===== config.mk =====
export PLATFORM = asap7
export DESIGN_NAME = uart_tx_framer
export DESIGN_NICKNAME = d
export VERILOG_FILES = /design/src/rtl/uart_pkg.sv /design/src/rtl/uart_baud_tick.sv /design/src/rtl/uart_tx_framer.sv
export SDC_FILE = /design/constraint.sdc
export NUM_CORES = 1
export LEC_CHECK = 0
export BUFFER_PORTS_ARGS = -buffer_cell BUFx4_ASAP7_75t_R
export CAP_MARGIN = 20
export CORE_MARGIN = 1
export CORE_UTILIZATION = 59
export CORNER = BC
export DETAILED_ROUTE_END_ITERATION = 10
export HOLD_SLACK_MARGIN = 6.0
export PLACE_DENSITY = 0.8
export SYNTH_ARGS = -nofsm -noshare
export SYNTH_HDL_FRONTEND = slang
export SYNTH_SLANG_ARGS = --single-unit

===== constraint.sdc =====
# times in ps, capacitances in fF
create_clock -name clk -period 254 [get_ports clk]
set_input_delay 12.7 -clock clk [delete_from_list [all_inputs] [get_ports clk]]
set_output_delay 12.7 -clock clk [all_outputs]
set_load 1 [all_outputs]

===== src/rtl/uart_pkg.sv =====
// Shared UART definitions for the transmit and receive ends of the link.
//   tx_state_e    : transmitter frame state
//   PARITY_*      : encodings of the parity_type parameter
//   clks_per_bit(): integer-truncated clock cycles per bit period
package uart_pkg;

    typedef enum logic [2:0] {
        TX_IDLE,
        TX_START,
        TX_DATA,
        TX_PARITY,
        TX_STOP
    } tx_state_e;

    localparam int PARITY_NONE = 0;
    localparam int PARITY_ODD  = 1;
    localparam int PARITY_EVEN = 2;

    function automatic int clks_per_bit(input int clk_freq, input int baud_rate);
        return clk_freq / baud_rate;
    endfunction

endpackage


===== src/rtl/uart_baud_tick.sv =====
// Bit-period timer for the UART transmitter.
//   clk     : system clock
//   rst     : synchronous active-high reset
//   restart : realigns the divider so the next cycle is the first of a bit
//   bit_end : one-cycle pulse on the last cycle of every bit period
module uart_baud_tick #(
    parameter int CLKS_PER_BIT = 2604
) (
    input  logic clk,
    input  logic rst,
    input  logic restart,
    output logic bit_end
);

    localparam int                CNT_W = $clog2(CLKS_PER_BIT);
    localparam logic [CNT_W-1:0] LAST  = CNT_W'(CLKS_PER_BIT - 1);

    logic [CNT_W-1:0] cnt;

    assign bit_end = (cnt == LAST);

    always_ff @(posedge clk) begin
        if (rst || restart || bit_end) begin
            cnt <= '0;
        end else begin
            cnt <= cnt + 1'b1;
        end
    end

endmodule


===== src/rtl/uart_tx_framer.sv =====
// Configurable UART transmitter with a one-entry holding buffer.
// Frame: start bit, data_bits data bits LSB first, optional parity,
// stop_bits stop bits.
//   clk        : system clock, rising edge
//   rst        : synchronous active-high reset
//   tx_data_in : word to send, captured when start is accepted
//   start      : send request, accepted only while tx_ready=1
//   tx         : registered serial line, idle high
//   tx_active  : a frame is on the line
//   done_tx    : high on the final cycle of the last stop bit
//   tx_ready   : holding buffer empty
module uart_tx_framer
    import uart_pkg::*;
#(
    parameter int clk_freq    = 50000000,
    parameter int baud_rate   = 19200,
    parameter int data_bits   = 8,
    parameter int parity_type = 0,
    parameter int stop_bits   = 1
) (
    input  logic                 clk,
    input  logic                 rst,
    input  logic [data_bits-1:0] tx_data_in,
    input  logic                 start,
    output logic                 tx,
    output logic                 tx_active,
    output logic                 done_tx,
    output logic                 tx_ready
);

    localparam int         CLKS_PER_BIT = clks_per_bit(clk_freq, baud_rate);
    localparam logic [3:0] LAST_DATA    = 4'(data_bits - 1);
    localparam logic       LAST_STOP    = (stop_bits == 2);

    if (data_bits < 5 || data_bits > 9 || stop_bits < 1 || stop_bits > 2 ||
        parity_type < PARITY_NONE || parity_type > PARITY_EVEN || CLKS_PER_BIT < 2) begin : g_bad_params
        $error("uart_tx_framer: illegal frame parameters");
    end

    function automatic logic parity_of(input logic [data_bits-1:0] word);
        if (parity_type == PARITY_ODD) begin
            return ~^word;
        end
        return ^word;
    endfunction

    tx_state_e            state, state_next;
    logic [data_bits-1:0] buf_data, shreg;
    logic                 buf_full, parity_bit, load_pending;
    logic                 tx_q, tx_next;
    logic [3:0]           bit_idx, bit_idx_next;
    logic                 stop_idx, stop_idx_next;
    logic                 accept, frame_start, shift_en, bit_end;

    assign accept    = start && !buf_full;
    assign tx        = tx_q;
    assign tx_active = (state != TX_IDLE);
    assign tx_ready  = !buf_full;

    uart_baud_tick #(.CLKS_PER_BIT(CLKS_PER_BIT)) u_baud (
        .clk     (clk),
        .rst     (rst),
        .restart (frame_start),
        .bit_end (bit_end)
    );

    // Next state and next line level; tx is registered from tx_next so the
    // line changes exactly on the cycle the new bit begins.
    always_comb begin
        state_next    = state;
        tx_next       = tx_q;
        bit_idx_next  = bit_idx;
        stop_idx_next = stop_idx;
        frame_start   = 1'b0;
        shift_en      = 1'b0;
        done_tx       = 1'b0;
        case (state)
            TX_IDLE: begin
                tx_next = 1'b1;
                if (buf_full || accept) begin
                    state_next  = TX_START;
                    tx_next     = 1'b0;
                    frame_start = 1'b1;
                end
            end
            TX_START: begin
                if (bit_end) begin
                    state_next   = TX_DATA;
                    tx_next      = shreg[0];
                    bit_idx_next = 4'd0;
                end
            end
            TX_DATA: begin
                if (bit_end) begin
                    if (bit_idx == LAST_DATA) begin
                        stop_idx_next = 1'b0;
                        if (parity_type != PARITY_NONE) begin
                            state_next = TX_PARITY;
                            tx_next    = parity_bit;
                        end else begin
                            state_next = TX_STOP;
                            tx_next    = 1'b1;
                        end
                    end else begin
                        shift_en     = 1'b1;
                        tx_next      = shreg[1];
                        bit_idx_next = bit_idx + 4'd1;
                    end
                end
            end
            TX_PARITY: begin
                if (bit_end) begin
                    state_next    = TX_STOP;
                    tx_next       = 1'b1;
                    stop_idx_next = 1'b0;
                end
            end
            TX_STOP: begin
                if (bit_end) begin
                    if (stop_idx == LAST_STOP) begin
                        done_tx = 1'b1;
                        // A queued (or just-arriving) word starts with no idle gap.
                        if (buf_full || accept) begin
                            state_next  = TX_START;
                            tx_next     = 1'b0;
                            frame_start = 1'b1;
                        end else begin
                            state_next = TX_IDLE;
                            tx_next    = 1'b1;
                        end
                    end else begin
                        stop_idx_next = 1'b1;
                    end
                end
            end
            default: begin
                state_next = TX_IDLE;
                tx_next    = 1'b1;
            end
        endcase
    end

    always_ff @(posedge clk) begin
        if (rst) begin
            state        <= TX_IDLE;
            tx_q         <= 1'b1;
            buf_full     <= 1'b0;
            load_pending <= 1'b0;
            bit_idx      <= 4'd0;
            stop_idx     <= 1'b0;
        end else begin
            state        <= state_next;
            tx_q         <= tx_next;
            load_pending <= frame_start;
            bit_idx      <= bit_idx_next;
            stop_idx     <= stop_idx_next;
            // The buffer drains on the first cycle of the start bit.
            if (accept) begin
                buf_full <= 1'b1;
            end else if (load_pending) begin
                buf_full <= 1'b0;
            end
        end
    end

    always_ff @(posedge clk) begin
        if (accept) begin
            buf_data <= tx_data_in;
        end
        if (load_pending) begin
            shreg      <= buf_data;
            parity_bit <= parity_of(buf_data);
        end else if (shift_en) begin
            shreg <= shreg >> 1;
        end
    end

endmodule


# After elaboration in Yosys (flattened, before gate mapping)
# Index checks and enable logic that the tools add are counted.
[word_totals]
regBits = 39
latch_bits = 0
ramBits = 0
romBits = 0
inputBits = 11
out_inout_bits = 4
word_cells = 81
memories = 0
[op_classes]
add_sub_neg = 2
multipliers = 0
div_mod_pow = 0
order_cmp = 0
n_eq_ne = 14
shift = 0
n_mux = 41
n_bitwise = 0
n_reduce_logical = 15
[op_table]
columns = ["operator", "n"]
rows = [
  ["1-bit 2-to-1 mux", 24],
  ["3-bit 2-to-1 mux", 7],
  ["8-bit 2-to-1 mux", 2],
  ["3-bit one-hot mux with 5 select lines", 1],
  ["12-bit by 1-bit adder with 12-bit output (second input constant)", 1],
  ["12-bit equality test (second input constant)", 1],
  ["4-bit 2-to-1 mux", 3],
  ["5-bit AND reduction", 2],
  ["2-bit by 1-bit != test with 1-bit output (second input constant)", 4],
  ["2-bit != test (second input constant)", 4],
  ["4-bit one-hot mux with 2 select lines", 1],
  ["7-bit AND reduction", 1],
  ["3-bit by 2-bit equality test with 1-bit output (second input constant)", 2],
  ["2-bit nonzero test", 3],
  ["3-bit nonzero test", 2],
  ["1-bit one-hot mux with 5 select lines", 1],
  ["4-bit by 1-bit adder with 4-bit output (second input constant)", 1],
  ["4-bit by 3-bit equality test with 1-bit output (second input constant)", 1],
  ["4-bit AND reduction", 1],
  ["3-bit by 1-bit equality test with 1-bit output (second input constant)", 1],
  ["3-bit equality test (second input constant)", 1],
  ["3-bit zero test", 1],
  ["1-bit logical OR", 3],
  ["1-bit one-hot mux with 3 select lines", 1],
  ["3 further kinds", 3],
]

# Depth between registers and ports, before layout
# Gate-level depths: netlist of run 1.
[logic_depth]
ltp_word = 9
ltp_mapped = 8
mapped_depth_nobuf = 5

# Modules after synthesis
# Synthesis of run 1 repeated with hierarchy kept, for this count alone.
[unflattened]
hier_cells = 194
area_unflattened_um2 = 26.069
[modules_own_cells]
columns = ["mod", "n_inst", "cells_per_inst", "area_each_um2", "seq_area_each_um2"]
rows = [
  ["uart_tx_framer", 1, 137, 18.035, 7.582],
  ["uart_baud_tick", 1, 57, 8.034, 3.499],
]

# Worst setup path before layout of run 1
# No wires, ideal clock.
[synth_timing]
kind = "reg-to-reg"
startpoint = "register u_baud.cnt[0]"
endpoint = "register u_baud.cnt[11]"
setup_ps = 14.9
t_arrival_ps = 190.5
required_time_ps = 239.1
path_slack_ps = 48.6
stages_incl_launch_ff = 6
synth_period_minus_slack_ps = 205.4
cell_sequence = "DFFHQNx1 OR5x1 OR4x1 OR4x1 XNOR2x1 AND2x4"
[synth_via]
elab_chain_len = 5
elab_cells_between_ends = 6
[synth_rtl]
columns = ["element", "line", "source"]
rows = [
  ["start, declared", "uart_baud_tick.sv:18", "logic [CNT_W-1:0] cnt;"],
  ["start signal, assigned", "uart_baud_tick.sv:26", "cnt <= cnt + 1'b1;"],
  ["12-bit equality test", "uart_baud_tick.sv:20", "assign bit_end = (cnt == LAST);"],
  ["1-bit 2-to-1 mux", "uart_tx_framer.sv:119", "if (bit_end) begin"],
  ["1-bit one-hot mux with 2 select lines", "uart_tx_framer.sv:77", "case (state)"],
  ["1-bit logical OR (2 in a row)", "uart_baud_tick.sv:23", "if (rst || restart || bit_end) begin"],
]
# Several ways; a longest one is shown, not always the timed one.
# A chain may end at the register's enable or synchronous reset.

# Worst setup path after layout of run 1
[layout_timing]
startpoint = "register u_baud.cnt[2]"
endpoint = "output port done_tx"
[layout_via]
elab_chain_len = 3
[layout_rtl]
columns = ["element", "line", "source"]
rows = [
  ["12-bit equality test", "uart_baud_tick.sv:20", ""],
  ["1-bit 2-to-1 mux", "uart_tx_framer.sv:119", ""],
  ["1-bit 2-to-1 mux", "uart_tx_framer.sv:77", ""],
  ["end, declared", "uart_tx_framer.sv:27", "output logic done_tx,"],
]
# Every way passes these cells.

==> reports/results.ini, run 1 <==
[status]
outcome = finished, final reports clean

[clocking]
insertion_delay_ps = 40
cts_buffer_depth = 2
cts_resized = 0
cts_sinks = 38
cts_root_buffer = BUFx2
clk_pin_slew_ps = 29
cts_max_level = 2
cts-buffers-inserted = 5
cts_tree = done

[sta]
finalSetupViolations = 0
hold_viol = 0
rsz0062_at_grt = false
finalClockSkew_ps = 3.72
min_period_ps = 242
min_period_over_period_pct = 95.2
worst_slack_ps = 12.1
slew_violations = 0
fmax_ghz = 4.13
tns_ps = 0
slew-limit-headroom_pct = 62.9
worst_slew_pin_slew_ps = 119

[final_layout]
final_cell_mix = DFFHQNx1 (38), BUFx2 (24), NAND2x1 (22)
layout_commonest_cell = DFFHQNx1
fin_util_pct = 72.4
multi_input_area_um2 = 13.2
insertedDiodeCount = 0
drive_gt1_share_pct = 31.3
fillers = 231
syn_to_final_growth_pct = 19.1
fin_nets = 243
seqCellArea_um2 = 11.1

[drt]
viasPerCell = 6.67
drc = 0
drt_wl_total_um = 449
drtPass1Iterations = 2
m4WireLength_um = 36
m3_length_um = 238
drt-m2-wl_um = 162
drt_iter0_drc = 37
num_vias = 1873
wl_per_cell_um = 1.60
detail-route-antenna-nets = 0

[global_route]
grt_pass1_vias = 1766
grt_usage_pct = 7.92
grt_first_pass_wirelength_um = 776
grt_remaining_overflow = 0
grt_max_degree = 18

[critical_path]
reg2reg_depth = 6
max_stage_delay_ps = 53
worst_path_most_repeated_cell = AND4x1
crit_path_cell_trace = AND4x1 > AND5x1 > AND2x2 > AND4x1 > BUFx4
worstPathRequired_ps = 241
crit-reg2reg-launch = bit_idx[1]$_SDFFE_PP0P_
cp_slowest_cell = DFFHQNx1
arrival_ps = 229
cp_max_fo = 12
endpoint_kind = primary output
cp-startpoint = u_baud.cnt[2]$_SDFF_PP0_
worst_setup_path_start_kind = flop
path_class = flop to primary output

[pwr]
power.density_nw_per_um2 = 19100
p_comb_share_pct = 15.7
p_int_uw = 446
total_power_uw = 591
clkPwrFrac_pct = 36.6
power_switching_uw = 145
p_leak_uw = 0.0188
max-vdd-ir-drop_mv = 3.41
p_seq_share_pct = 47.7
swShare_pct = 24.5

[placement]
io_buffers = 14
dp_hpwl_um = 315
place.gp.congestion = 0.506
place_ws_ps = 34.6

[floorplan]
start_util_pct = 60.8
num_rows = 24
dieWidth_um = 8.63
dieArea_um2 = 74.5
ios = 15
coreArea_um2 = 42.7
die_y_um = 8.63

[synth]
synth-simple-area-share_pct = 29.7
synthAdderAreaFrac_pct = 0
synth_area_um2 = 26.0
yosysUniqueCellTypes = 28
syn_nets = 210
synth-compound-area-share_pct = 18.7
synth-seq-cells = 38
syn_avg_cell_area_um2 = 0.130
ys_seq_area_share_pct = 42.7
yosys.area_share.xor_xnor_pct = 2.53
postSynthCellCount = 199
yosysWarningCount = 1
synth_comb_area_leader = simple AND/OR/NAND/NOR gates

[hold_path]
hold_start = rst
worstHoldPathType = input port to flop
holdPathStages = 4

[run]
maxCapViolations = 0

[path summary, 6_finish.rpt]
kind | to | slack (ps)
worst max-delay path | done_tx | 12
worst min-delay path | buf_full$_SDFFE_PP0P_ | 8
worst max register to register | state[2]$_SDFFE_PP0P_ | 29
worst min register to register | shreg[6]$_DFFE_PP_ | 36
[cells in the mapped netlist (all sizes together)]
cell type	instances	share of area, %
DFFHQN	38	43
NAND2	22	7.4
INV	21	3.5
AND3	18	6.1
AND4	11	4.4
OA21	11	4.3
NOR2	10	3.4
AO21	9	3.0
BUF	9	2.9
AND2	7	2.6
OAI22	7	3.9
OR3	7	2.4
OA211	5	2.2
AOI21	4	1.8
OAI21	4	1.8
OR2	3	1.0
OR4	3	1.2
AO32	2	0.90
OR5	2	0.90
XNOR2	2	1.3
XOR2	2	1.2
AND5	1	0.45
AOI211	1	0.67
[power groups by stage]
stage	registers, uW	logic, uW	clock network (uW)
2_1_floorplan	286	74.1	0
3_3_place_gp	290	84.4	0
3_5_place_dp	291	85.6	0
4_1_cts	282	92.2	217
5_1_grt	284	96.4	224
6_report	282	92.5	216
[area by class of cell]
class / count / share of cell area, %
inverter: 21 / 2.97
timing repair buffer: 35 / 9.67
clock buffer: 7 / 4.01
tap: 48 / 4.53
multi-input combinational: 131 / 42.8
sequential: 38 / 35.8
clock inverter: 1 / 0.236
[flip-flops by register name, summed over array words and instances, names as in the netlist]
| name | flops |
|---|---|
| bit_idx | 4 |
| buf_data | 8 |
| buf_full | 1 |
| load_pending | 1 |
| shreg | 8 |
| state | 3 |
| tx | 1 |
| u_baud.cnt | 12 |
[critical path, delay by kind of cell, from the launching register on]
| family | cells | cell delay [ps] |
|---|---|---|
| flip-flops | 1 | 53 |
| AND/OR/NAND/NOR | 4 | 117 |
| buffers and inverters | 1 | 18 |
[kinds of logic (layout without fill, tap and decap cells)]
group | after synthesis | count (layout)
xor gates and xnor gates | 4 | 4
and+or+nand+nor | 84 | 84
buffers and inverters | 30 | 64
AOI/OAI and AO/OA | 43 | 43
DFF | 38 | 38
[per-stage QoR]
stage,cells,cell area [um2],hold WS [ps]
5_1_grt,281,30.9,6.90
3_3_place_gp,254,28.2,27.3
6_report,281,30.9,8.07
3_5_place_dp,254,28.2,27.2
4_1_cts,281,30.9,7.72
2_1_floorplan,199,26.0,7.43
[timing repair]
item	in CTS	in global routing
hold endpoints to repair	10	0
setup buffers	0	0
hold buffers	19	0
[metal layers]
layer  track usage [%]  share of wire (%)
M7                   0                  0
M6                   0                  0
M5                2.91                2.7
M4                2.50                8.0
M3                16.7                 53
M2                16.1                 36
Power figures use the tool's default switching activity.
==> run 2: changes to the inputs <==
==> constraint.sdc (replaced) <==
# times in ps, capacitances in fF
create_clock -name clk -period 240 [get_ports clk]
set_input_delay 12 -clock clk [delete_from_list [all_inputs] [get_ports clk]]
set_output_delay 12 -clock clk [all_outputs]
set_load 1 [all_outputs]
==> run 2 against run 1 <==
Sequential power grew 5%. Die area stayed put. Cell area rose by 0.75%. Setup slack worse by 2.9 ps. Wire length shrank 0.45%. Worst hold slack improved by 0.47 ps. Global-route usage fell by 0.39 points. Utilization is 0.55 points higher. Critical path type unchanged.
==> reports/results.ini, run 2 (same netlist as run 1, synthesis figures left out) <==
[status]
outcome = finished, final reports clean

[drt]
num_vias = 1828  ; -2.4%
viasPerCell = 6.37  ; -4.4%
drt_wl_total_um = 447  ; -0.45%
drt_iter0_drc = 20  ; -46%
drc = 0  ; unchanged
wl_per_cell_um = 1.56  ; -2.5%
detail-route-antenna-nets = 0  ; unchanged
drtPass1Iterations = 3  ; +1

[sta]
worst_slew_pin_slew_ps = 113  ; -6.10 ps
rsz0062_at_grt = false
hold_viol = 0  ; unchanged
worst_slack_ps = 9.14  ; -2.94 ps
min_period_ps = 231
finalClockSkew_ps = 4.01  ; +0.289 ps
slew-limit-headroom_pct = 64.8  ; +1.9 points
fmax_ghz = 4.33
finalSetupViolations = 0  ; unchanged
whs_ps = 8.54  ; +0.471 ps
min_period_over_period_pct = 96.2
slew_violations = 0  ; unchanged
tns_ps = 0  ; unchanged

[critical_path]
cp_max_fo = 12  ; unchanged
worst_setup_path_start_kind = flop
arrival_ps = 219  ; -10 ps
ff2ff_setup_slack_ps = 23  ; -6 ps
r2r_end = shreg[2]$_DFFE_PP_
crit-reg2reg-launch = bit_idx[1]$_SDFFE_PP0P_
worstPathRequired_ps = 228  ; -13 ps
reg2reg_depth = 5  ; -1
endpoint = done_tx
cp-startpoint = u_baud.cnt[6]$_SDFF_PP0_
endpoint_kind = primary output
path_class = flop to primary output

[clocking]
cts_buffer_depth = 2  ; unchanged
cts_root_buffer = BUFx2
insertion_delay_ps = 40  ; about the same
cts_tree = done
cts_sinks = 38  ; unchanged
cts-buffers-inserted = 5  ; unchanged
cts_max_level = 2  ; unchanged
clk_pin_slew_ps = 28  ; about the same

[final_layout]
reg.largest.list = u_baud.cnt x12, buf_data x8, shreg x8
layout_commonest_cell = DFFHQNx1
largest_reg_flops = 12  ; unchanged
syn_to_final_growth_pct = 20.0
fin_nets = 249  ; +2.5%
insertedDiodeCount = 0  ; unchanged
final_cells = 287  ; +2.1%
drive_gt1_share_pct = 33.1  ; +1.7 points
fillers = 225  ; -2.6%
regMostFlops = u_baud.cnt
final_cell_mix = DFFHQNx1 (38), BUFx2 (24), NAND2x1 (22)

[global_route]
grt_usage_pct = 7.52  ; -0.39 points
grt_pass1_vias = 1745  ; -1.2%
grt_max_degree = 18  ; unchanged
grt_remaining_overflow = 0  ; unchanged
grt_first_pass_wirelength_um = 738  ; -4.9%

[pwr]
power.density_nw_per_um2 = 18400  ; -3.7%
max-vdd-ir-drop_mv = 3.63  ; +6.3%
p_leak_uw = 0.0193  ; +3.0%
total_power_uw = 573  ; -3.0%

[hold_path]
holdPathStages = 4  ; unchanged
worstHoldPathType = input port to flop

[floorplan]
dieArea_um2 = 74.5  ; unchanged
start_util_pct = 60.8  ; unchanged
ios = 15  ; unchanged
die_y_um = 8.63  ; unchanged
num_rows = 24  ; unchanged
coreArea_um2 = 42.7  ; unchanged
dieWidth_um = 8.63  ; unchanged

[placement]
dp_hpwl_um = 298  ; -5.4%
dp_cells = 256  ; +0.79%
place.gp.congestion = 0.512  ; +1.2%
place_ws_ps = 21.5  ; -13.1 ps
io_buffers = 14  ; unchanged

[run]
maxCapViolations = 0  ; unchanged

[run 2: cell types whose count changed in the layout (fill, tap and decap cells not counted)]
cell / delta
BUFx24: -1
AND2x2: -1
AND2x4: +1
BUFx3: +7
[run 2: how the worst min path moves through the flow]
stage,startpoint,endpoint,slack (ps)
finish,rst,state[2]$_SDFFE_PP0P_,9
global route,rst,state[2]$_SDFFE_PP0P_,8
CTS,rst,state[2]$_SDFFE_PP0P_,8
detailed placement,rst,state[2]$_SDFFE_PP0P_,27
global placement,rst,state[2]$_SDFFE_PP0P_,27
floorplan,rst,state[2]$_SDFFE_PP0P_,7
[run 2: what timing repair did]
action	CTS	global route
hold buffers	18	0
endpoints found under the setup margin	1	1
hold endpoints to repair	10	0
resized for setup	0	1
setup buffers	1	4
[run 2: power by group]
part	switching, uW	leakage (uW)	internal (uW)	total [uW]
clock	84.4	0.000766	91.1	175
combinational	45.6	0.0126	57.0	103
sequential	19.8	0.00597	275	295
total	150	0.0193	423	573
[run 2: cell type report]
type / count / area [um2] / share of cell area, %
multi-input cells: 131 / 13.3 / 42.6
flip-flops and latches: 38 / 11.1 / 35.6
repair buffers: 41 / 3.53 / 11.3
well taps: 48 / 1.40 / 4.49
inverters: 21 / 0.919 / 2.95
clock buffers: 7 / 0.875 / 2.81
clock inverters: 1 / 0.0729 / 0.234
[run 2: stage by stage]
| step | utilization [%] | area (um2) |
|---|---|---|
| after floorplan | - | 26.0 |
| after global placement | 66.5 | 28.4 |
| after detailed placement | 66.5 | 28.4 |
| after CTS | 72.0 | 30.7 |
| after global routing | 73.0 | 31.2 |
| final | 73.0 | 31.2 |
[run 2: worst max-delay path, stage by stage (launching register included)]
cell      delay (ps)
DFFHQNx1          49
AND4x1            24
AND5x1            39
AND2x4            23
AND4x1            23
BUFx4             18
[run 2: metal layers]
| layer | part of all wire (%) | track usage, % | wire [um] |
|---|---|---|---|
| M6 | 0 | 0 | 0 |
| M7 | 0 | 0 | 0 |
| M2 | 40 | 16.0 | 181 |
| M3 | 51 | 15.3 | 229 |
| M5 | 2.2 | 2.51 | 10 |
| M4 | 5.8 | 2.67 | 26 |
